This run uses the IHP SG13G2 PDK with a modified .lib file. The gates' delay, capacitance and power values were changed, so the results differ from those of the original IHP SG13G2. The other PDK files (.lef, .gds, wire RC) are unchanged.

**src/rtl/rot_pkg.sv**
```systemverilog
// Shared definitions for the rotary encoder front end: quadrature Gray states,
// direction constants and the position update helper.
package rot_pkg;

  typedef enum logic [1:0] {
    QS_00 = 2'b00,
    QS_01 = 2'b01,
    QS_11 = 2'b11,
    QS_10 = 2'b10
  } quad_state_t;

  localparam logic DIR_CW  = 1'b1;
  localparam logic DIR_CCW = 1'b0;

  // Gray AB to a 0..3 phase index so that one CW quarter is always +1 mod 4.
  function automatic logic [1:0] quad_index(input logic [1:0] ab);
    return {ab[1], ab[1] ^ ab[0]};
  endfunction

  function automatic int next_pos(input int pos, input logic dir, input int delta,
                                  input int n, input logic wrap);
    int p;
    p = (dir == DIR_CW) ? pos + delta : pos - delta;
    if (wrap) begin
      p = p % n;
      if (p < 0) p = p + n;
    end else begin
      if (p > n - 1) p = n - 1;
      if (p < 0) p = 0;
    end
    return p;
  endfunction

endpackage

```
**src/rtl/rot_chan_filter.sv**
```systemverilog
// One encoder channel: two-flop synchroniser followed by a debounce filter that
// accepts a new level only after DEB_CYCLES consecutive differing samples.
module rot_chan_filter #(
  parameter int DEB_CYCLES = 4
) (
  input  logic clk,
  input  logic nrst,
  input  logic i_raw,
  output logic o_filt
);

  localparam int CNT_W = (DEB_CYCLES > 1) ? $clog2(DEB_CYCLES) : 1;
  localparam logic [CNT_W-1:0] CNT_LAST = CNT_W'(DEB_CYCLES - 1);

  logic             r_s1;
  logic             r_s2;
  logic             r_filt;
  logic [CNT_W-1:0] r_cnt;

  always_ff @(posedge clk or negedge nrst) begin
    if (!nrst) begin
      r_s1   <= 1'b0;
      r_s2   <= 1'b0;
      r_filt <= 1'b0;
      r_cnt  <= '0;
    end else begin
      r_s1 <= i_raw;
      r_s2 <= r_s1;
      if (r_s2 != r_filt) begin
        if (r_cnt == CNT_LAST) begin
          r_filt <= r_s2;
          r_cnt  <= '0;
        end else begin
          r_cnt <= r_cnt + CNT_W'(1);
        end
      end else begin
        r_cnt <= '0;
      end
    end
  end

  assign o_filt = r_filt;

endmodule

```
**src/rtl/rot_position_bar.sv**
```systemverilog
// Rotary encoder to LED position display: filtered 4x quadrature decode, detent
// accumulator, position counter and dot/bar display. Optional ROT_ACCEL_EN adds
// a double-step when detents follow each other within ACCEL_WIN cycles.
module rot_position_bar
  import rot_pkg::*;
#(
  parameter int N_LEDS        = 8,
  parameter int DEB_CYCLES    = 4,
  parameter int STEP_QUARTERS = 4,
  parameter int WRAP          = 1,
  parameter int MODE          = 0,
  parameter int ACCEL_WIN     = 64
) (
  input  logic                      clk,
  input  logic                      nrst,
  input  logic                      rotA,
  input  logic                      rotB,
  output logic [N_LEDS-1:0]         light,
  output logic [$clog2(N_LEDS)-1:0] pos,
  output logic                      step_valid,
  output logic                      step_dir,
  output logic                      quad_err
);

  localparam int POS_W = $clog2(N_LEDS);
  localparam int ACC_W = $clog2(STEP_QUARTERS) + 2;
  localparam logic signed [ACC_W-1:0] ACC_ONE = ACC_W'(1);
  localparam logic signed [ACC_W-1:0] ACC_MAX = ACC_W'(STEP_QUARTERS);
  localparam logic signed [ACC_W-1:0] ACC_MIN = -ACC_MAX;

  if (N_LEDS < 2 || DEB_CYCLES < 1 || ACCEL_WIN < 1 ||
      !(STEP_QUARTERS == 1 || STEP_QUARTERS == 2 || STEP_QUARTERS == 4)) begin : g_param_err
    $error("rot_position_bar: illegal parameter set");
  end

  logic                    w_fa;
  logic                    w_fb;
  logic [1:0]              w_ab;
  logic [1:0]              w_dq;
  quad_state_t             r_ab_prev;
  logic signed [ACC_W-1:0] r_acc;
  logic signed [ACC_W-1:0] w_acc_inc;
  logic signed [ACC_W-1:0] w_acc_dec;
  logic signed [ACC_W-1:0] w_acc_next;
  logic                    w_step;
  logic                    w_dir;
  logic                    w_err;
  logic [1:0]              w_delta;
  logic [POS_W-1:0]        w_pos_next;
  logic [N_LEDS-1:0]       w_light;

  rot_chan_filter #(.DEB_CYCLES(DEB_CYCLES)) u_filt_a (
    .clk(clk), .nrst(nrst), .i_raw(rotA), .o_filt(w_fa)
  );

  rot_chan_filter #(.DEB_CYCLES(DEB_CYCLES)) u_filt_b (
    .clk(clk), .nrst(nrst), .i_raw(rotB), .o_filt(w_fb)
  );

  assign w_ab      = {w_fa, w_fb};
  assign w_dq      = quad_index(w_ab) - quad_index(r_ab_prev);
  assign w_acc_inc = r_acc + ACC_ONE;
  assign w_acc_dec = r_acc - ACC_ONE;

  // Phase delta 1 = CW quarter, 3 = CCW quarter, 2 = both channels moved at once.
  always_comb begin
    w_acc_next = r_acc;
    w_step     = 1'b0;
    w_dir      = DIR_CCW;
    w_err      = 1'b0;
    case (w_dq)
      2'd1: begin
        if (w_acc_inc == ACC_MAX) begin
          w_step     = 1'b1;
          w_dir      = DIR_CW;
          w_acc_next = '0;
        end else begin
          w_acc_next = w_acc_inc;
        end
      end
      2'd3: begin
        if (w_acc_dec == ACC_MIN) begin
          w_step     = 1'b1;
          w_dir      = DIR_CCW;
          w_acc_next = '0;
        end else begin
          w_acc_next = w_acc_dec;
        end
      end
      2'd2: begin
        w_err      = 1'b1;
        w_acc_next = '0;
      end
      default: w_acc_next = r_acc;
    endcase
  end

`ifdef ROT_ACCEL_EN
  localparam int WIN_W = $clog2(ACCEL_WIN + 2);
  localparam logic [WIN_W-1:0] WIN_SAT = WIN_W'(ACCEL_WIN + 1);
  localparam logic [WIN_W-1:0] WIN_MAX = WIN_W'(ACCEL_WIN);

  // r_win holds cycles since the last step; it starts saturated so the first step is never doubled.
  logic [WIN_W-1:0] r_win;

  always_ff @(posedge clk or negedge nrst) begin
    if (!nrst) begin
      r_win <= WIN_SAT;
    end else if (w_step) begin
      r_win <= WIN_W'(1);
    end else if (r_win != WIN_SAT) begin
      r_win <= r_win + WIN_W'(1);
    end
  end

  assign w_delta = (r_win <= WIN_MAX) ? 2'd2 : 2'd1;
`else
  assign w_delta = 2'd1;
`endif

  assign w_pos_next = w_step ? POS_W'(next_pos(int'(pos), w_dir, int'(w_delta), N_LEDS, WRAP != 0))
                             : pos;

  always_comb begin
    w_light = '0;
    for (int i = 0; i < N_LEDS; i++) begin
      w_light[i] = (MODE == 0) ? (i == int'(w_pos_next)) : (i <= int'(w_pos_next));
    end
  end

  always_ff @(posedge clk or negedge nrst) begin
    if (!nrst) begin
      r_ab_prev  <= QS_00;
      r_acc      <= '0;
      pos        <= '0;
      light      <= N_LEDS'(1);
      step_valid <= 1'b0;
      step_dir   <= DIR_CCW;
      quad_err   <= 1'b0;
    end else begin
      r_ab_prev  <= quad_state_t'(w_ab);
      r_acc      <= w_acc_next;
      pos        <= w_pos_next;
      light      <= w_light;
      step_valid <= w_step;
      step_dir   <= w_step ? w_dir : DIR_CCW;
      if (w_err) quad_err <= 1'b1;
    end
  end

endmodule

```
**config.mk**
```make
export PLATFORM = ihp-sg13g2
export DESIGN_NAME = rot_position_bar
export DESIGN_NICKNAME = d
export VERILOG_FILES = /design/src/rtl/rot_pkg.sv /design/src/rtl/rot_chan_filter.sv /design/src/rtl/rot_position_bar.sv
export SDC_FILE = /design/constraint.sdc
export NUM_CORES = 1
export LEC_CHECK = 0
export BUFFER_PORTS_ARGS = -buffer_cell sg13g2_buf_2
export CELL_PAD_IN_SITES_DETAIL_PLACEMENT = 0
export CELL_PAD_IN_SITES_GLOBAL_PLACEMENT = 1
export CORE_MARGIN = 35
export CORE_UTILIZATION = 46
export DETAILED_ROUTE_END_ITERATION = 6
export LIB_FILES = /design/modified/sg13g2_stdcell_typ_1p20V_25C.lib
export PLACE_DENSITY_LB_ADDON = 0.08
export SKIP_LAST_GASP = 1
export SYNTH_ARGS = -nofsm -noshare
export SYNTH_HDL_FRONTEND = slang
export SYNTH_SLANG_ARGS = --single-unit
```
**constraint.sdc**
```tcl
create_clock -name clk -period 1 [get_ports clk]
set_input_delay 0.2 -clock clk [delete_from_list [all_inputs] [get_ports clk]]
set_output_delay 0.2 -clock clk [all_outputs]
set_load 0.005 [all_outputs]
```
**ihp-sg13g2_excerpts/config.mk**
```make
# From ihp-sg13g2/config.mk (excerpt)
# The design's config.mk overrides what is set with ?=.
export DONT_USE_CELLS += \
sg13g2_lgcp_1 \
sg13g2_sighold \
sg13g2_slgcp_1 \
sg13g2_dfrbp_2
export IO_PLACER_V ?= Metal2
export IO_PLACER_H ?= Metal3
export MIN_ROUTING_LAYER    ?= Metal2
export MAX_ROUTING_LAYER    ?= Metal5
```
**ihp-sg13g2_excerpts/tech.lef**
```lef
# From ihp-sg13g2/lef/sg13g2_tech.lef (excerpt)
LAYER Metal2
  TYPE ROUTING ;
  DIRECTION VERTICAL ;
  PITCH 0.48 ;
  WIDTH 0.20 ;
END Metal2
LAYER Metal3
  TYPE ROUTING ;
  DIRECTION HORIZONTAL ;
  PITCH 0.42 ;
  WIDTH 0.20 ;
END Metal3
LAYER Metal4
  TYPE ROUTING ;
  DIRECTION VERTICAL ;
  PITCH 0.48 ;
  WIDTH 0.20 ;
END Metal4
LAYER Metal5
  TYPE ROUTING ;
  DIRECTION HORIZONTAL ;
  PITCH 0.42 ;
  WIDTH 0.20 ;
END Metal5
# From ihp-sg13g2/lef/sg13g2_stdcell.lef (excerpt)
SITE CoreSite
  CLASS CORE ;
  SIZE 0.48 BY 3.78 ;
END CoreSite
```
**ihp-sg13g2_excerpts/setRC.tcl**
```tcl
# From ihp-sg13g2/setRC.tcl (excerpt)
# Resistance in kohm and capacitance in pF, per um of wire. Final timing uses extracted values instead.
set_layer_rc -layer Metal2 -resistance 2.53519E-03 -capacitance 1.69121E-04
set_layer_rc -layer Metal3 -resistance 1.54329E-03 -capacitance 1.82832E-04
set_layer_rc -layer Metal4 -resistance 6.31424E-04 -capacitance 1.66454E-04
set_layer_rc -layer Metal5 -resistance 6.84051E-04 -capacitance 8.57431E-05
set_wire_rc -signal -resistance 2.07259E-03 -capacitance 1.73072E-04
set_wire_rc -clock -resistance 2.48603E-03 -capacitance 1.44812E-04
```
**ihp-sg13g2_excerpts/modified/cells.lib**
```liberty
/* modified .lib (not the original values) */
/* Excerpt of the modified library that the flow read. It holds, for a selection of cell families,
   the type with the most total area after synthesis of run 1. It also covers part of the worst
   setup path after layout of run 1. Some of that path's arcs have their delay table, with only the
   index points near the path's slews and loads. Of an arc's conditions, only those that set its
   delay on the path are kept. Further tables are examples, with their first few index points only.
   Everything else is left out. */
/* /design/modified/sg13g2_stdcell_typ_1p20V_25C.lib (modified) */
library (sg13g2_stdcell_typ_1p20V_25C) {
  delay_model : table_lookup;
  capacitive_load_unit (1,pf);
  leakage_power_unit : "1pW";
  time_unit : "1ns";
  voltage_unit : "1V";
  nom_voltage : 1.2;
  power_lut_template (POWER_7x7ds1) {
    variable_1 : input_transition_time;
    variable_2 : total_output_net_capacitance;
  }
  lu_table_template (TIMING_DELAY_7x7ds1) {
    variable_1 : input_net_transition;
    variable_2 : total_output_net_capacitance;
  }
  power_lut_template (passive_POWER_7x1ds1) {
    variable_1 : input_transition_time;
  }
  cell (sg13g2_a21oi_1) {
    area : 9.072;
    cell_leakage_power : 46.9356;
    pin (Y) {
      direction : "output";
      function : "!((A1*A2)+B1)";
      timing () {
        related_pin : "A1";
        timing_sense : negative_unate;
        timing_type : combinational;
        cell_rise (TIMING_DELAY_7x7ds1) {
          index_1 ("0.0186, 0.0966, 0.174");
          index_2 ("0.001, 0.0234");
          values ( \
            "0.0318989, 0.121518", \
            "0.0494005, 0.14359", \
            "0.0589809, 0.162147" \
          );
        }
      }
    }
    pin (A1) {
      direction : "input";
      capacitance : 0.00310434;
    }
    pin (A2) {
      direction : "input";
      capacitance : 0.00314097;
    }
    pin (B1) {
      direction : "input";
      capacitance : 0.00296464;
    }
  }
  cell (sg13g2_and2_1) {
    area : 9.072;
    cell_leakage_power : 103.208;
    pin (X) {
      direction : "output";
      function : "(A*B)";
      timing () {
        related_pin : "A";
        timing_sense : positive_unate;
        timing_type : combinational;
        cell_rise (TIMING_DELAY_7x7ds1) {
          index_1 ("0.0186, 0.0966, 0.174");
          index_2 ("0.001, 0.0234");
          values ( \
            "0.0596677, 0.121574", \
            "0.0886385, 0.151421", \
            "0.10765, 0.171176" \
          );
        }
      }
    }
    pin (A) {
      direction : "input";
      capacitance : 0.00266969;
    }
    pin (B) {
      direction : "input";
      capacitance : 0.00266293;
    }
  }
  cell (sg13g2_buf_16) {
    area : 45.36;
    cell_leakage_power : 914.357;
    pin (X) {
      direction : "output";
      function : "A";
    }
    pin (A) {
      direction : "input";
      capacitance : 0.0158564;
    }
  }
  cell (sg13g2_buf_4) {
    area : 14.5152;
    pin (X) {
      direction : "output";
      function : "A";
      timing () {
        related_pin : "A";
        timing_sense : positive_unate;
        timing_type : combinational;
        cell_fall (TIMING_DELAY_7x7ds1) {
          index_1 ("0.0186, 0.0966, 0.174");
          index_2 ("0.001, 0.0936");
          values ( \
            "0.0493312, 0.10005", \
            "0.0788776, 0.130393", \
            "0.0983747, 0.151539" \
          );
        }
      }
    }
    pin (A) {
      direction : "input";
      capacitance : 0.003443;
    }
  }
  cell (sg13g2_dfrbpq_1) {
    area : 48.9888;
    cell_leakage_power : 393.097;
    pin (Q) {
      direction : "output";
      function : "IQ";
      timing () {
        related_pin : "CLK";
        timing_sense : non_unate;
        timing_type : rising_edge;
        cell_rise (TIMING_DELAY_7x7ds1) {
          index_1 ("0.0186, 0.0966");
          index_2 ("0.0234, 0.039");
          values ( \
            "0.175029, 0.209249", \
            "0.205165, 0.239476" \
          );
        }
      }
    }
    pin (CLK) {
      direction : "input";
      capacitance : 0.00301895;
      internal_power () {
        rise_power (passive_POWER_7x1ds1) {
          index_1 ("0.0186, 0.0966, 0.174");
          values ( \
            "0.00640714, 0.00618309, 0.0061984" \
          );
        }
      }
    }
    pin (D) {
      direction : "input";
      capacitance : 0.00154739;
    }
    pin (RESET_B) {
      direction : "input";
      capacitance : 0.00554446;
    }
    ff (IQ,IQN) {
      clear : "RESET_B'";
      clocked_on : "CLK";
      next_state : "D";
    }
  }
  cell (sg13g2_inv_1) {
    area : 5.4432;
    cell_leakage_power : 35.9118;
    pin (Y) {
      direction : "output";
      function : "!(A)";
      timing () {
        related_pin : "A";
        timing_sense : negative_unate;
        timing_type : combinational;
        cell_rise (TIMING_DELAY_7x7ds1) {
          index_1 ("0.0186, 0.0966");
          index_2 ("0.001, 0.0234");
          values ( \
            "0.0211816, 0.0874438", \
            "0.0410284, 0.1312" \
          );
        }
      }
    }
    pin (A) {
      direction : "input";
      capacitance : 0.00237998;
    }
  }
  cell (sg13g2_mux2_1) {
    area : 18.144;
    cell_leakage_power : 155.194;
    pin (X) {
      direction : "output";
      function : "(!S*A0)+(S*A1)";
      timing () {
        related_pin : "A0";
        timing_sense : positive_unate;
        timing_type : combinational;
        cell_rise (TIMING_DELAY_7x7ds1) {
          index_1 ("0.0186, 0.0966");
          index_2 ("0.001, 0.0234, 0.039");
          values ( \
            "0.0777625, 0.147273, 0.190965", \
            "0.112718, 0.182556, 0.226343" \
          );
        }
      }
    }
    pin (A0) {
      direction : "input";
      capacitance : 0.00305861;
    }
    pin (A1) {
      direction : "input";
      capacitance : 0.00317307;
    }
    pin (S) {
      direction : "input";
      capacitance : 0.00555534;
    }
  }
  cell (sg13g2_nand2_1) {
    area : 7.2576;
    cell_leakage_power : 67.4338;
    pin (Y) {
      direction : "output";
      function : "!(A*B)";
    }
    pin (A) {
      direction : "input";
      capacitance : 0.00334768;
    }
    pin (B) {
      direction : "input";
      capacitance : 0.00345462;
    }
  }
  cell (sg13g2_nand4_1) {
    area : 10.8864;
    pin (Y) {
      direction : "output";
      function : "!(A*B*C*D)";
      timing () {
        related_pin : "C";
        timing_sense : negative_unate;
        timing_type : combinational;
        cell_fall (TIMING_DELAY_7x7ds1) {
          index_1 ("0.0966, 0.174, 0.3294");
          index_2 ("0.001, 0.0234");
          values ( \
            "0.073388, 0.200971", \
            "0.0859341, 0.219219", \
            "0.104466, 0.251994" \
          );
        }
      }
    }
    pin (A) {
      direction : "input";
      capacitance : 0.00333039;
    }
    pin (B) {
      direction : "input";
      capacitance : 0.00349199;
    }
    pin (C) {
      direction : "input";
      capacitance : 0.00351372;
    }
    pin (D) {
      direction : "input";
      capacitance : 0.00347923;
    }
  }
  cell (sg13g2_nor2_1) {
    area : 7.2576;
    cell_leakage_power : 58.0465;
    pin (Y) {
      direction : "output";
      function : "!(A+B)";
      timing () {
        related_pin : "A";
        timing_sense : negative_unate;
        timing_type : combinational;
        cell_rise (TIMING_DELAY_7x7ds1) {
          index_1 ("0.0186, 0.0966, 0.174");
          index_2 ("0.001, 0.0234");
          values ( \
            "0.0348168, 0.143521", \
            "0.0544568, 0.169353", \
            "0.0651284, 0.191893" \
          );
        }
      }
    }
    pin (A) {
      direction : "input";
      capacitance : 0.00279743;
    }
    pin (B) {
      direction : "input";
      capacitance : 0.00268554;
    }
  }
  cell (sg13g2_o21ai_1) {
    area : 9.072;
    cell_leakage_power : 70.9184;
    pin (Y) {
      direction : "output";
      function : "!((A1+A2)*B1)";
      timing () {
        related_pin : "A2";
        timing_sense : negative_unate;
        timing_type : combinational;
        cell_rise (TIMING_DELAY_7x7ds1) {
          index_1 ("0.0186, 0.0966");
          index_2 ("0.001, 0.0234");
          values ( \
            "0.0520506, 0.192564", \
            "0.0782287, 0.224273" \
          );
        }
      }
      internal_power () {
        related_pin : "B1";
        rise_power (POWER_7x7ds1) {
          index_1 ("0.0186, 0.0966, 0.174");
          index_2 ("0.001, 0.0234, 0.039");
          values ( \
            "0.0012083, 0.00157471, 0.00156927", \
            "0.00109887, 0.00140631, 0.00143412", \
            "0.00120466, 0.00130311, 0.00140039" \
          );
        }
      }
    }
    pin (A1) {
      direction : "input";
      capacitance : 0.00407958;
    }
    pin (A2) {
      direction : "input";
      capacitance : 0.00404213;
    }
    pin (B1) {
      direction : "input";
      capacitance : 0.00388365;
    }
  }
  cell (sg13g2_or2_1) {
    area : 9.072;
    cell_leakage_power : 56.2985;
    pin (X) {
      direction : "output";
      function : "(A+B)";
      timing () {
        related_pin : "B";
        timing_sense : positive_unate;
        timing_type : combinational;
        cell_fall (TIMING_DELAY_7x7ds1) {
          index_1 ("0.0186, 0.0966");
          index_2 ("0.001, 0.0234");
          values ( \
            "0.0911773, 0.159843", \
            "0.125056, 0.194638" \
          );
        }
      }
    }
    pin (A) {
      direction : "input";
      capacitance : 0.00251812;
    }
    pin (B) {
      direction : "input";
      capacitance : 0.00234306;
    }
  }
  cell (sg13g2_xnor2_1) {
    area : 14.5152;
    cell_leakage_power : 83.7498;
    pin (Y) {
      direction : "output";
      function : "!(A^B)";
      timing () {
        related_pin : "B";
        timing_sense : positive_unate;
        timing_type : combinational;
        when : "A";
        cell_rise (TIMING_DELAY_7x7ds1) {
          index_1 ("0.0186, 0.0966, 0.174");
          index_2 ("0.001, 0.0234");
          values ( \
            "0.0694333, 0.137594", \
            "0.102338, 0.172035", \
            "0.124113, 0.194722" \
          );
        }
      }
      internal_power () {
        related_pin : "B";
        rise_power (POWER_7x7ds1) {
          index_1 ("0.0186, 0.0966");
          index_2 ("0.001, 0.0234, 0.039");
          values ( \
            "0.0047728, 0.00475296, 0.00464468", \
            "0.00457048, 0.00466507, 0.00464209" \
          );
        }
      }
    }
    pin (A) {
      direction : "input";
      capacitance : 0.00500339;
    }
    pin (B) {
      direction : "input";
      capacitance : 0.0045286;
    }
  }
  cell (sg13g2_xor2_1) {
    area : 14.5152;
    pin (X) {
      direction : "output";
      function : "(A^B)";
      timing () {
        related_pin : "A";
        timing_sense : positive_unate;
        timing_type : combinational;
        when : "!B";
        cell_rise (TIMING_DELAY_7x7ds1) {
          index_1 ("0.0186, 0.0966");
          index_2 ("0.001, 0.0234");
          values ( \
            "0.0732721, 0.209753", \
            "0.110876, 0.246666" \
          );
        }
      }
    }
    pin (A) {
      direction : "input";
      capacitance : 0.00511329;
    }
    pin (B) {
      direction : "input";
      capacitance : 0.00457069;
    }
  }
}
```
(results with the modified .lib)
# Word level (Yosys, flattened, before mapping)
# Cells that the tools add are included.
[word_totals]
ff_bits = 30
out_inout_bits = 14
wordCells = 64
[op_classes]
addsub = 8
n_lt_le_gt_ge = 1
eq_ne = 16
mux = 16
bitwise = 3
n_reduce_logical = 5
[op_table]
columns = ["operator", "count"]
rows = [
  ["$mux 32", 1],
  ["$eq 3x3->1 const A", 4],
  ["$pmux 4 s3", 1],
  ["$eq 2x2->1 const B", 4],
  ["$mux 2", 4],
  ["$mux 4", 2],
  ["$eq 2x3->1 const A", 2],
  ["$mux 3", 2],
  ["$mux 1", 5],
  ["$add 2x1->2 const B", 2],
  ["$add 3x1->4 const B", 1],
  ["$add 4x2->4 const B", 1],
  ["$eq 4x3->1 const B", 1],
  ["$eq 4x4->1 const B", 1],
  ["$lt 4x1->1 const B", 1],
  ["$reduce_and 2->1", 2],
  ["$sub 3x1->4 const B", 1],
  ["$sub 4x2->4 const B", 1],
  ["$add 3x1->3 const B", 1],
  ["$eq 1x3->1 const A", 1],
  ["$logic_not 3->1", 1],
  ["$reduce_bool 3->1", 1],
  ["$reduce_or 3->1", 1],
  ["$eq 2x1->1 const B", 1],
  ["5 further kinds", 7],
]

# Depth between registers and ports, before layout
# Gate-level depths: netlist of run 1.
[logic_depth]
ltp_word = 11
ltp_mapped = 7
depth_no_buf = 6

# Hierarchy
# A second synthesis of run 1 with hierarchy kept.
[unflattened]
cells_unflattened = 177
hier_area_um2 = 2960.8
[modules_own_cells]
columns = ["module", "instances", "cells_each", "area_per_inst_um2", "seq_area_each_um2"]
rows = [
  ["rot_position_bar", 1, 155, 2325.8, 979.8],
  ["rot_chan_filter", 2, 11, 317.5, 244.9],
]

# Worst setup path before layout of run 1
# No wires, ideal clock.
[synth_path]
kind = "register to register"
from = "reg u_filt_b.r_filt (netlist: u_filt_b.o_filt)"
to = "reg light[3]"
arrival_ns = 0.825
required_time_ns = 0.901
setup_slack_ns = 0.076
stages_incl_launch_ff = 6
n_path_buf = 1
synth_period_minus_slack_ns = 0.924
path_cell_list = "dfrbpq_1 buf_16 xor2_1 nand4_1 mux2_2 o21ai_1"
[synth_via]
elab_chain_len = 11
[synth_lines]
columns = ["item", "line", "rtl"]
rows = [
  ["start: declaration", "rot_chan_filter.sv:17", "logic r_filt;"],
  ["start signal: assignment", "rot_chan_filter.sv:31", "r_filt <= r_s2;"],
  ["$xor 1x1->1 (*)", "rot_pkg.sv:17", "return {ab[1], ab[1] ^ ab[0]};"],
  ["$sub 2x2->2 (*)", "rot_position_bar.sv:61", "assign w_dq = quad_index(w_ab) - quad_index(r_ab_prev);"],
  ["$eq 2x1->1", "rot_position_bar.sv:71", "case (w_dq)"],
  ["$mux 1", "n/a", ""],
  ["$mux 32", "rot_pkg.sv:23", "p = (dir == DIR_CW) ? pos + delta : pos - delta;"],
  ["$reduce_or 3->1 (no source line)", "n/a", ""],
  ["$and 1x1->1 (no source line)", "n/a", ""],
  ["$lt 4x1->1", "rot_pkg.sv:26", "if (p < 0) p = p + n;"],
  ["$mux 3", "rot_pkg.sv:26", ""],
  ["$mux 3 (*)", "rot_position_bar.sv:121", "assign w_pos_next = w_step ? POS_W'(next_pos(int'(pos), w_dir, int'(w_delta), N_LEDS, WRAP != 0))"],
  ["$eq 3x3->1 (*)", "rot_position_bar.sv:127", "w_light[i] = (MODE == 0) ? (i == int'(w_pos_next)) : (i <= int'(w_pos_next));"],
  ["net w_light[3]", "rot_position_bar.sv:50", "logic [N_LEDS-1:0] w_light;"],
  ["end signal: assignment", "rot_position_bar.sv:144", "light <= w_light;"],
  ["end: declaration", "rot_position_bar.sv:18", "output logic [N_LEDS-1:0] light,"],
]
# Mark *: on every way through the listed nets, which the timed path passes. The rest lies on a longest branch.
# A chain may end at the register's enable or synchronous reset.

# Worst setup path after layout of run 1
[layout_path]
from = "reg u_filt_a.r_filt (netlist: u_filt_a.o_filt)"
to = "reg pos[2]"
[layout_via]
elab_chain_len = 10
[layout_lines]
columns = ["item", "line", "rtl"]
rows = [
  ["start: declaration", "rot_chan_filter.sv:17", ""],
  ["start signal: assignment", "rot_chan_filter.sv:31", ""],
  ["$xor 1x1->1", "rot_pkg.sv:17", ""],
  ["$sub 2x2->2 (*)", "rot_position_bar.sv:61", ""],
  ["$eq 2x1->1", "rot_position_bar.sv:71", ""],
  ["$mux 1", "n/a", ""],
  ["$mux 32", "rot_pkg.sv:23", ""],
  ["$reduce_or 3->1 (no source line)", "n/a", ""],
  ["$and 1x1->1 (no source line)", "n/a", ""],
  ["$lt 4x1->1", "rot_pkg.sv:26", ""],
  ["$mux 3", "rot_pkg.sv:26", ""],
  ["$mux 3 (*)", "rot_position_bar.sv:121", ""],
  ["net w_pos_next[2]", "rot_position_bar.sv:49", "logic [POS_W-1:0] w_pos_next;"],
  ["end signal: assignment", "rot_position_bar.sv:143", "pos <= w_pos_next;"],
  ["end: declaration", "rot_position_bar.sv:19", "output logic [$clog2(N_LEDS)-1:0] pos,"],
]
# Marked as above.

# Use of the excerpt's cells after synthesis of run 1
[synth_cells_by_type]
columns = ["lib_cell", "count", "area_um2"]
rows = [
  ["dfrbpq_1", 30, 1469.7],
  ["o21ai_1", 15, 136.1],
  ["xnor2_1", 9, 130.6],
  ["xor2_1", 7, 101.6],
  ["nor2_1", 13, 94.3],
  ["nand2_1", 12, 87.1],
  ["a21oi_1", 6, 54.4],
  ["buf_16", 1, 45.4],
  ["and2_1", 4, 36.3],
  ["mux2_1", 2, 36.3],
  ["inv_1", 6, 32.7],
  ["nand4_1", 3, 32.7],
  ["buf_4", 2, 29.0],
  ["or2_1", 3, 27.2],
  ["types not in the excerpt (13)", 27, 295.7],
  ["total", 140, 2609.0],
]

# Cell delays on the worst setup path of the routed design of run 1
# With extracted wires. A load is pins plus wire; the timer also models wire resistance, so a delay can differ from the table's value at that load.
[layout_path_start]
kind = "register to register"
launch_clock_arrival_ns = 0.1608
[layout_arcs]
columns = ["lib_cell", "pins", "edge_in_out", "wire_delay_in_ns", "input_transition_ns", "fanout", "load_cap_pF", "arc_delay_ns"]
rows = [
  ["dfrbpq_1", "CLK->Q", "rise->rise", 0.0000, 0.0268, 5, 0.0263, 0.1845],
  ["xor2_1", "A->X", "rise->rise", 0.0002, 0.0890, 2, 0.0115, 0.1706],
  ["nand4_1", "C->Y", "rise->fall", 0.0001, 0.1232, 1, 0.0040, 0.0953],
  ["buf_4", "A->X", "fall->fall", 0.0000, 0.0635, 4, 0.0172, 0.0752],
  ["or2_1", "B->X", "fall->fall", 0.0002, 0.0227, 1, 0.0047, 0.1042],
  ["o21ai_1", "A2->Y", "fall->rise", 0.0000, 0.0341, 1, 0.0056, 0.0860],
  ["xnor2_1", "B->Y", "rise->rise", 0.0000, 0.0830, 1, 0.0024, 0.1010],
]
[layout_path_end]
arrival_ns = 0.9783
required_time_ns = 1.0646
setup_slack_ns = 0.0863

(results with the modified .lib)
==> results.py, run 1 <==
metrics = {
    "power": {
        "ir_worst_vdd_uv": 5850,
        "p_per_area_nw_per_um2": 1160,
        "combPwrFrac_pct": 37.1,
        "leakagePower_nw": 125,
        "p_int_mw": 2.10,
        "switching_share_pct": 38.2,
        "finalPower_mw": 3.41,
        "power_frac_seq_pct": 43.4,
        "pwr-share-clk_pct": 19.4,
        "p_sw_mw": 1.30,
    },
    "sta": {
        "min_period_over_period_pct": 91.4,
        "fin_ws_ns": 0.0863,
        "fmax_mhz": 1090,
        "worst_pin_slew_ns": 0.170,
        "final_hold_viol_count": 0,
        "drv_slew": 0,
        "slew_headroom_pct": 93.2,
        "finalSetupViolCount": 0,
        "min_period_ns": 0.914,
        "skew_ns": 0.00288,
        "final.setup.tns_ns": 0,
        "drv_fanout": 0,
        "rsz0062_at_grt": "no",
    },
    "logic_synthesis": {
        "synthDominantCellAreaShare_pct": 56.3,
        "synthXorXnorAreaFrac_pct": 8.90,
        "yosys.area.top_type": "dfrbpq_1",
        "avgSynthCellArea_um2": 18.6,
        "yosys_warnings": 1,
        "netlist-cell-type-count": 27,
        "synth_compound_area_share_pct": 10.1,
        "syn_nets": 144,
        "synth_area_leaders": "dfrbpq_1 (56%), o21ai_1 (5.2%), xnor2_1 (5.0%)",
        "synth-seq-area-share_pct": 56.3,
        "synth_mux_area_share_pct": 2.16,
        "syn_inst": 140,
        "synth_comb_area_leader": "simple AND/OR/NAND/NOR gates",
        "yosys.area_share.simple_pct": 16.1,
        "synth_seq_cells": 30,
        "synth_area_um2": 2610,
    },
    "place": {
        "post-place-ws_ns": 0.0521,
        "io_buffers": 17,
        "placed_area_um2": 2760,
        "dp_hpwl_um": 3210,
        "gp_congestion": 0.518,
    },
    "critical_path": {
        "path_max_fanout": 5,
        "crit_chain": "xor2_1 -> nand4_1 -> buf_4 -> or2_1 -> o21ai_1 -> xnor2_1",
        "crit_type": "reg -> reg",
        "crit_family": "XOR/XNOR gates",
        "worst_setup_path_start_kind": "flip-flop",
        "cp.required_ns": 1.06,
        "arrival_ns": 0.98,
        "crit-reg2reg-launch": "u_filt_a.o_filt$_DFFE_PN0P_",
        "critPathSlowestCell": "dfrbpq_1",
        "startpoint": "u_filt_a.o_filt$_DFFE_PN0P_",
        "cpPeakStageDelay_ns": 0.18,
        "end_kind": "flip-flop",
        "path_buf_inv": 1,
    },
    "cts": {
        "clk_pin_slew_worst_paths_ns": 0.03,
        "cts_buffer_depth": 2,
        "htreeDepth": 3,
        "cts_buffers": 9,
        "cts_root_buf": "buf_4",
        "clkSinkCount": 30,
        "cts_tree": "done",
        "clock_latency_ns": 0.16,
        "cts_hold_buf": 0,
    },
    "drt": {
        "num_vias": 1042,
        "drt-initial-drc-count": 65,
        "antenna_left": 0,
        "routedWlPerCell_um": 23.3,
        "routed_wl_um": 4150,
        "drt-pass1-iter-count": 4,
        "drc": 0,
        "vias_per_cell": 5.85,
    },
    "cells_and_area": {
        "multi_input_area_um2": 980,
        "nets": 182,
        "insertedDiodeCount": 0,
        "drive_gt1_share_pct": 18.5,
        "layout_commonest_cell": "dfrbpq_1",
        "ff_latch_area_um2": 1470,
        "syn_to_final_growth_pct": 12.7,
        "fill_cells": 305,
        "stdcell_area_um2": 2940,
        "layout.cells.most_common_list": "dfrbpq_1 (30), buf_2 (18), o21ai_1 (15), buf_1 (15), nor2_1 (13)",
    },
    "die": {
        "tap_cells": 0,
        "pin_count": 18,
        "fp.dieH_um": 145,
        "die_x_um": 145,
        "start_util_pct": 48.5,
        "die_area_um2": 21100,
        "rows": 19,
        "core-area_um2": 5380,
    },
    "worst_hold_path": {
        "hold_start": "rotA",
        "min_path_type": "in -> reg",
    },
    "status": {
        "outcome": "completed",
    },
    "global_route": {
        "grt-ovfl-total": 0,
        "grt_pass1_wl_um": 6680,
        "grt_antenna_before_repair": 0,
        "grt_pass1_vias": 1103,
        "grt_max_degree": 9,
        "grt.total_usage_pct": 2.82,
    },
    "flow_run": {
        "maxCapViolCount": 0,
    },
}
## path summary, 6_finish.rpt
check | end | slack, ns | depth (start not counted)
worst max-delay path | pos[2]$_DFF_PN0_ | 0.09 | 6
worst min-delay path | u_filt_a.r_s1$_DFF_PN0_ | 0.11 | 1
worst max register to register | pos[2]$_DFF_PN0_ | 0.09 | 6
worst min register to register | u_filt_a.r_s2$_DFF_PN0_ | 0.15 | 0
max in group asynchronous | r_acc[1]$_DFFE_PN0P_ | 0.59 | 2
min in group asynchronous | pos[2]$_DFF_PN0_ | 0.21 | 1
## state kept, by name (all words and copies together), names as in the netlist
register / count
step_valid: 1
pos: 3
quad_err: 1
light: 8
step_dir: 1
u_filt_b.r_s1: 1
u_filt_b.o_filt: 1
u_filt_a.r_cnt: 2
r_acc: 4
r_ab_prev: 2
u_filt_a.r_s1: 1
u_filt_a.r_s2: 1
u_filt_a.o_filt: 1
u_filt_b.r_cnt: 2
u_filt_b.r_s2: 1
## per-stage QoR
stage | utilization [%] | std cells | hold WS, ns
after floorplan | - | 140 | 0.145
after detailed placement | 51.3 | 166 | 0.150
after CTS | 54.3 | 177 | 0.0985
after global routing | 54.7 | 178 | 0.0892
after global placement | 51.3 | 166 | 0.147
final | 54.7 | 178 | 0.106
## synthesized netlist by cell type
| master | n |
|---|---|
| and3_1 | 1 |
| xnor2_1 | 9 |
| mux2_1 | 2 |
| a21oi_1 | 6 |
| inv_1 | 6 |
| or2_1 | 3 |
| a22oi_1 | 2 |
| buf_8 | 1 |
| xor2_1 | 7 |
| o21ai_1 | 15 |
| a21o_1 | 4 |
| nor2_1 | 13 |
| nand4_1 | 3 |
| mux2_2 | 1 |
| nor4_1 | 2 |
| and2_1 | 4 |
| nand3_1 | 5 |
| nand2b_1 | 2 |
| dfrbpq_1 | 30 |
| buf_2 | 2 |
| buf_16 | 1 |
| inv_4 | 1 |
| nor2b_1 | 2 |
| nand2_1 | 12 |
| buf_4 | 2 |
| nor3_1 | 3 |
| buf_1 | 1 |
## final cells by class
type | count | area share, %
Multi-Input combinational cell | 96 | 33.3
Timing Repair Buffer | 34 | 9.75
Inverter | 7 | 1.48
Sequential cell | 30 | 50.0
Clock buffer | 11 | 5.43
## layer usage
layer | track usage [%] | wire [um]
Metal2 | 6.55 | 2160
Metal3 | 4.89 | 1970
Metal4 | 0 | 20
Metal5 | 0 | 0
## kinds of logic after synthesis
| family | Yosys count |
|---|---|
| multiplexers | 3 |
| buffers and inverters | 14 |
| AO/OA/AOI/OAI | 27 |
| flip-flops | 30 |
| XOR/XNOR | 16 |
| AND/OR/NAND/NOR | 50 |
## power groups by stage
stage / logic (mW) / clock network [mW] / registers [mW]
global route: 1.44 / 0.732 / 1.52
detailed placement: 1.25 / 0 / 1.49
floorplan: 1.06 / 0 / 1.39
global placement: 1.22 / 0 / 1.47
CTS: 1.27 / 0.681 / 1.48
finish: 1.26 / 0.662 / 1.48
## timing repair
item	in CTS	in global routing
setup buffers	0	1
setup endpoints to repair	0	4
resized for setup	0	1
(Power assumes the default switching activity.)
==> inputs of run 2 (changes only) <==
--- a/config.mk
+++ b/config.mk
@@ -5,11 +5,12 @@
 export SDC_FILE = /design/constraint.sdc
 export NUM_CORES = 1
 export LEC_CHECK = 0
+export ABC_AREA = 1
 export BUFFER_PORTS_ARGS = -buffer_cell sg13g2_buf_2
 export CELL_PAD_IN_SITES_DETAIL_PLACEMENT = 0
 export CELL_PAD_IN_SITES_GLOBAL_PLACEMENT = 1
 export CORE_MARGIN = 35
-export CORE_UTILIZATION = 46
+export CORE_UTILIZATION = 45
 export DETAILED_ROUTE_END_ITERATION = 6
 export LIB_FILES = /design/modified/sg13g2_stdcell_typ_1p20V_25C.lib
 export PLACE_DENSITY_LB_ADDON = 0.08
(results with the modified .lib)
==> results.py, run 2 <==
metrics = {
    "logic_synthesis": {
        "yosys-top-cells-count": "nand2_1 (35), dfrbpq_1 (30), nor2_1 (25)",
        "synthDominantCellAreaShare_pct": 55.9,
        "synth_seq_cells": 30,
        "synth-seq-area-share_pct": 55.9,
        "synth_flop_cell": "dfrbpq_1",
        "netlist-cell-type-count": 17,
        "avgSynthCellArea_um2": 15.7,
        "syn_inst": 168,
        "synth_area_um2": 2630,
        "synth.most_common_cell": "nand2_1",
        "synth_area_leaders": "dfrbpq_1 (56%), nand2_1 (9.7%), nor2_1 (6.9%)",
        "yosys.area.top_type": "dfrbpq_1",
        "syn_nets": 172,
        "yosys_warnings": 1,
    },
    "cells_and_area": {
        "drive_gt1_share_pct": 29.5,
        "fill_cells": 312,
        "top_regs": "light: 8 flops, r_acc: 4 flops, pos: 3 flops",
        "syn_to_final_growth_pct": 15.5,
        "nets": 211,
        "layout_commonest_cell": "nand2_1",
        "largest_reg_flops": 8,
        "largest_register": "light",
        "insertedDiodeCount": 0,
        "layout.cells.most_common_list": "nand2_1 (34), dfrbpq_1 (27), nor2_1 (25), nand2_2 (17), buf_2 (17)",
        "final_util_pct": 55.4,
    },
    "drt": {
        "wl_metal4_um": 41,
        "num_vias": 1117,
        "vias_per_cell": 5.40,
        "routed_wl_um": 4480,
        "wirelength_metal2_um": 2650,
        "routedWlPerCell_um": 21.6,
        "drt-initial-drc-count": 67,
        "wl_metal3_um": 1780,
        "top_layer": "Metal4",
        "drt-pass1-iter-count": 4,
        "antenna_left": 0,
        "drc": 0,
    },
    "critical_path": {
        "arrival_ns": 0.98,
        "reg2reg_depth": 12,
        "reg2reg_to": "light[7]$_DFF_PN0_",
        "cp.required_ns": 1.07,
        "end_kind": "flip-flop",
        "path_max_fanout": 6,
        "ff2ff_setup_slack_ns": 0.09,
        "worst_setup_path_start_kind": "flip-flop",
        "crit_type": "reg -> reg",
        "crit-reg2reg-launch": "r_ab_prev[1]$_DFF_PN0_",
    },
    "power": {
        "finalPower_mw": 3.67,
        "p_int_mw": 2.07,
        "leakagePower_nw": 126,
        "p_sw_mw": 1.60,
        "ir_worst_vdd_uv": 9480,
        "pwr-share-clk_pct": 18.2,
        "p_per_area_nw_per_um2": 1210,
        "combPwrFrac_pct": 41.4,
        "power_frac_seq_pct": 40.4,
        "switching_share_pct": 43.6,
    },
    "global_route": {
        "grt_antenna_before_repair": 0,
        "grt_max_degree": 9,
        "grt_pass1_wl_um": 7080,
        "grt.total_usage_pct": 3.01,
        "grt-ovfl-total": 0,
        "grt_pass1_vias": 1118,
    },
    "cts": {
        "cts_root_buf": "buf_4",
        "cts_hold_buf": 0,
        "clkSinkCount": 30,
        "clock_latency_ns": 0.17,
        "cts_tree": "done",
        "cts_buffers": 9,
        "clk_pin_slew_worst_paths_ns": 0.03,
        "htreeDepth": 3,
        "cts_buffer_depth": 2,
    },
    "place": {
        "gp_congestion": 0.481,
        "io_buffers": 17,
        "dp_hpwl_um": 3550,
    },
    "sta": {
        "drv_slew": 0,
        "drv_fanout": 0,
        "fmax_mhz": 1100,
        "final_hold_viol_count": 0,
        "skew_ns": 0.00444,
        "final.setup.tns_ns": 0,
        "min_period_over_period_pct": 90.8,
        "worst_pin_slew_ns": 0.195,
        "rsz0062_at_grt": "no",
        "slew_headroom_pct": 92.2,
        "min_period_ns": 0.908,
        "finalSetupViolCount": 0,
    },
    "worst_hold_path": {
        "hold_path_end": "u_filt_a.r_s1$_DFF_PN0_",
        "hold_start": "rotA",
        "min_path_type": "in -> reg",
        "min_delay_path_depth": 1,
    },
    "die": {
        "fp.dieH_um": 146,
        "start_util_pct": 48.0,
        "die_x_um": 146,
        "tap_cells": 0,
        "rows": 19,
        "pin_count": 18,
        "die_area_um2": 21500,
        "core-area_um2": 5480,
    },
    "flow_run": {
        "maxCapViolCount": 0,
    },
    "status": {
        "outcome": "completed",
    },
}
run 2: cell count changes after synthesis, sizes merged, moves of 5 or more:
cell,delta
xor2,-7
nor2,+18
buf,-7
o21ai,-11
xnor2,-5
nand2,+39
inv,+11
run 2: timing repair:
| item | 4_1_cts | 5_1_grt |
|---|---|---|
| endpoints found under the setup margin | 0 | 8 |
| setup buffers | 0 | 3 |
| resized for setup | 0 | 5 |
run 2: layer usage:
metal,track usage [%],vias up
Metal1,-,631
Metal2,8.03,476
Metal5,0,-
Metal4,0,0
Metal3,4.39,10
run 2: cells by family (layout without fill, tap and decap cells):
family / Yosys count / in the layout / share of synthesized area (%)
AOI/OAI and AO/OA: 17 / 17 / 6.34
and+or+nand+nor: 99 / 99 / 31.5
xor gates and xnor gates: 4 / 4 / 2.21
DFF: 30 / 30 / 55.9
buffers and inverters: 18 / 57 / 4.07
run 2: layout make-up:
cell class                      instances  area [um^2]  share of cell area, %
Multi-Input combinational cell        120         1060                   35.0
Timing Repair Buffer                   28          234                   7.70
Sequential cell                        30         1480                   48.5
Clock buffer                           11          160                   5.25
Inverter                               18          107                   3.52
run 2: worst max path at each step:
stage	start	to	slack, ns	depth (start not counted)
finish	r_ab_prev[1]$_DFF_PN0_	light[7]$_DFF_PN0_	0.09	12
detailed placement	r_ab_prev[1]$_DFF_PN0_	light[7]$_DFF_PN0_	0.05	12
floorplan	u_filt_a.o_filt$_DFFE_PN0P_	light[4]$_DFF_PN0_	0.19	11
global route	r_ab_prev[1]$_DFF_PN0_	light[5]$_DFF_PN0_	0.002	11
CTS	r_ab_prev[1]$_DFF_PN0_	light[7]$_DFF_PN0_	0.04	12
global placement	u_filt_a.o_filt$_DFFE_PN0P_	light[4]$_DFF_PN0_	0.07	10
run 2: power groups by stage:
| stage | Sequential [mW] | Combinational, mW | Clock, mW |
|---|---|---|---|
| final | 1.48 | 1.52 | 0.669 |
| after global routing | 1.53 | 1.74 | 0.741 |
| after CTS | 1.49 | 1.50 | 0.687 |
| after detailed placement | 1.49 | 1.50 | 0 |
| after global placement | 1.48 | 1.46 | 0 |
| after floorplan | 1.45 | 1.04 | 0 |
run 2: metrics by stage:
| stage | worst slack [ns] | area (um^2) | instances | hold slack [ns] |
|---|---|---|---|---|
| 2_1_floorplan | 0.189 | 2630 | 168 | 0.145 |
| 3_3_place_gp | 0.0680 | 2840 | 193 | 0.147 |
| 3_5_place_dp | 0.0471 | 2840 | 193 | 0.147 |
| 4_1_cts | 0.0378 | 3000 | 204 | 0.0959 |
| 5_1_grt | 0.00173 | 3040 | 207 | 0.0823 |
| 6_report | 0.0924 | 3040 | 207 | 0.104 |
run 2: critical path, stage by stage (launching register included):
cell,delay (ns)
dfrbpq_2,0.17
nor2_2,0.04
nor2_2,0.09
nand2_2,0.07
nand2_1,0.04
nand2_2,0.07
nand2_2,0.06
nand2_1,0.04
nand2_1,0.05
nand2_2,0.04
nand2_1,0.03
nand2_2,0.06
nor2_1,0.05
==> inputs of run 3 (changes only) <==
--- a/config.mk
+++ b/config.mk
@@ -6,7 +6,7 @@
 export NUM_CORES = 1
 export LEC_CHECK = 0
 export ABC_AREA = 1
-export BUFFER_PORTS_ARGS = -buffer_cell sg13g2_buf_2
+export BUFFER_PORTS_ARGS = -buffer_cell sg13g2_buf_4
 export CELL_PAD_IN_SITES_DETAIL_PLACEMENT = 0
 export CELL_PAD_IN_SITES_GLOBAL_PLACEMENT = 1
 export CORE_MARGIN = 35
(results with the modified .lib)
==> results.py, run 3 (synthesis results as in run 2) <==
metrics = {
    "sta": {
        "min_period_over_period_pct": 92.8,
        "hold_slack_ns": 0.104,
        "fmax_mhz": 1080,
        "min_period_ns": 0.928,
        "skew_ns": 0.00656,
        "worst_pin_slew_ns": 0.206,
        "final_hold_viol_count": 0,
        "finalSetupViolCount": 0,
        "drv_fanout": 0,
        "slew_headroom_pct": 91.8,
        "fin_ws_ns": 0.0715,
        "drv_slew": 0,
    },
    "die": {
        "core-area_um2": 5480,
        "die_area_um2": 21500,
        "fp.dieH_um": 146,
        "pin_count": 18,
        "start_util_pct": 48.0,
        "tap_cells": 0,
        "rows": 19,
        "die_x_um": 146,
    },
    "drt": {
        "drt-pass1-iter-count": 4,
        "drc": 0,
        "antenna_left": 0,
        "drt-initial-drc-count": 37,
        "wl_metal4_um": 47,
        "vias_per_cell": 5.43,
        "routedWlPerCell_um": 21.3,
        "wirelength_metal2_um": 2610,
        "wl_metal3_um": 1820,
        "num_vias": 1141,
        "routed_wl_um": 4480,
    },
    "place": {
        "io_buffers": 17,
        "placed_area_um2": 2930,
        "post-place-ws_ns": 0.0264,
        "dp_hpwl_um": 3480,
        "gp_congestion": 0.481,
        "dp.cells": 192,
    },
    "global_route": {
        "grt_max_degree": 9,
        "grt-ovfl-total": 0,
        "grt_pass1_vias": 1143,
        "grt_antenna_before_repair": 0,
        "grt_pass1_wl_um": 6930,
        "grt.total_usage_pct": 2.93,
    },
    "cts": {
        "cts_tree": "done",
        "clk_pin_slew_worst_paths_ns": 0.03,
        "htreeDepth": 3,
        "clkSinkCount": 30,
        "cts_buffers": 9,
        "clock_latency_ns": 0.17,
        "cts_buffer_depth": 2,
        "cts_root_buf": "buf_4",
    },
    "cells_and_area": {
        "insertedDiodeCount": 0,
        "stdcell_area_um2": 3150,
        "largest_reg_flops": 8,
        "instances_no_fill": 210,
        "nets": 214,
        "fill_cells": 299,
        "layout.cells.most_common_list": "nand2_1 (33), buf_4 (28), dfrbpq_1 (26), nor2_1 (25), nand2_2 (18)",
        "syn_to_final_growth_pct": 19.9,
        "drive_gt1_share_pct": 29.5,
        "layout_commonest_cell": "nand2_1",
        "largest_register": "light",
        "top_regs": "light: 8 flops, r_acc: 4 flops, pos: 3 flops",
    },
    "critical_path": {
        "crit_type": "reg -> reg",
        "path_max_fanout": 8,
        "reg2reg_depth": 11,
        "cp.required_ns": 1.07,
        "startpoint": "u_filt_a.o_filt$_DFFE_PN0P_",
        "worst_setup_path_start_kind": "flip-flop",
        "reg2reg_to": "light[5]$_DFF_PN0_",
        "end_kind": "flip-flop",
        "ff2ff_setup_slack_ns": 0.07,
        "crit-reg2reg-launch": "u_filt_a.o_filt$_DFFE_PN0P_",
        "arrival_ns": 1.00,
    },
    "worst_hold_path": {
        "min_path_type": "in -> reg",
        "hold_start": "rotB",
        "min_delay_path_depth": 1,
        "hold_path_end": "u_filt_b.r_s1$_DFF_PN0_",
    },
    "power": {
        "p_per_area_nw_per_um2": 1210,
        "finalPower_mw": 3.81,
        "leakagePower_nw": 123,
        "ir_worst_vdd_uv": 20600,
    },
    "status": {
        "outcome": "completed",
    },
    "flow_run": {
        "maxCapViolCount": 0,
    },
}
-- run 3: layer usage --
layer	part of all wire (%)	global-route usage [%]	up-vias
Metal1	-	-	635
Metal4	1.0	0	0
Metal3	41	4.63	10
Metal2	58	7.37	496
Metal5	0	0	-
-- run 3: timing repair --
action / 4_1_cts / 5_1_grt
hold buffers: 0 / 0
setup buffers: 0 / 7
resized for setup: 0 / 6
setup endpoints to repair: 0 / 9
-- run 3: layout make-up --
type / instances / area [um^2] / share of cell area [%]
multi-input combinational: 120 / 1060 / 33.7
timing repair buffer: 31 / 348 / 11.0
sequential: 30 / 1480 / 46.8
inverter: 18 / 107 / 3.39
clock buffer: 11 / 160 / 5.06
-- run 3: worst max-delay path by stage --
stage | to
after floorplan | light[4]$_DFF_PN0_
after global placement | light[6]$_DFF_PN0_
after detailed placement | light[5]$_DFF_PN0_
after CTS | light[5]$_DFF_PN0_
after global routing | light[5]$_DFF_PN0_
final | light[5]$_DFF_PN0_
-- run 3: per-stage QoR --
step | util (%) | setup TNS (ns)
3_3_place_gp | 53.4 | 0
5_1_grt | 57.5 | -0.0207
2_1_floorplan | - | 0
6_report | 57.5 | 0
4_1_cts | 56.3 | 0
3_5_place_dp | 53.4 | 0
-- run 3: critical path, stage by stage (launching register included) --
cell      delay (ns)
dfrbpq_2        0.18
buf_1           0.06
nand2_1         0.03
nand2_1         0.04
nand3_1         0.09
nand2_2         0.05
nand3_1         0.09
nand2_2         0.08
nand2_2         0.05
nand2_1         0.03
nand2_2         0.06
nor2_1          0.06
-- run 3: power by group --
| group | total, mW | switching, mW | internal, mW |
|---|---|---|---|
| Clock | 0.671 | 0.294 | 0.377 |
| Sequential | 1.50 | 0.211 | 1.28 |
| Combinational | 1.64 | 1.12 | 0.525 |
| Total | 3.81 | 1.62 | 2.19 |
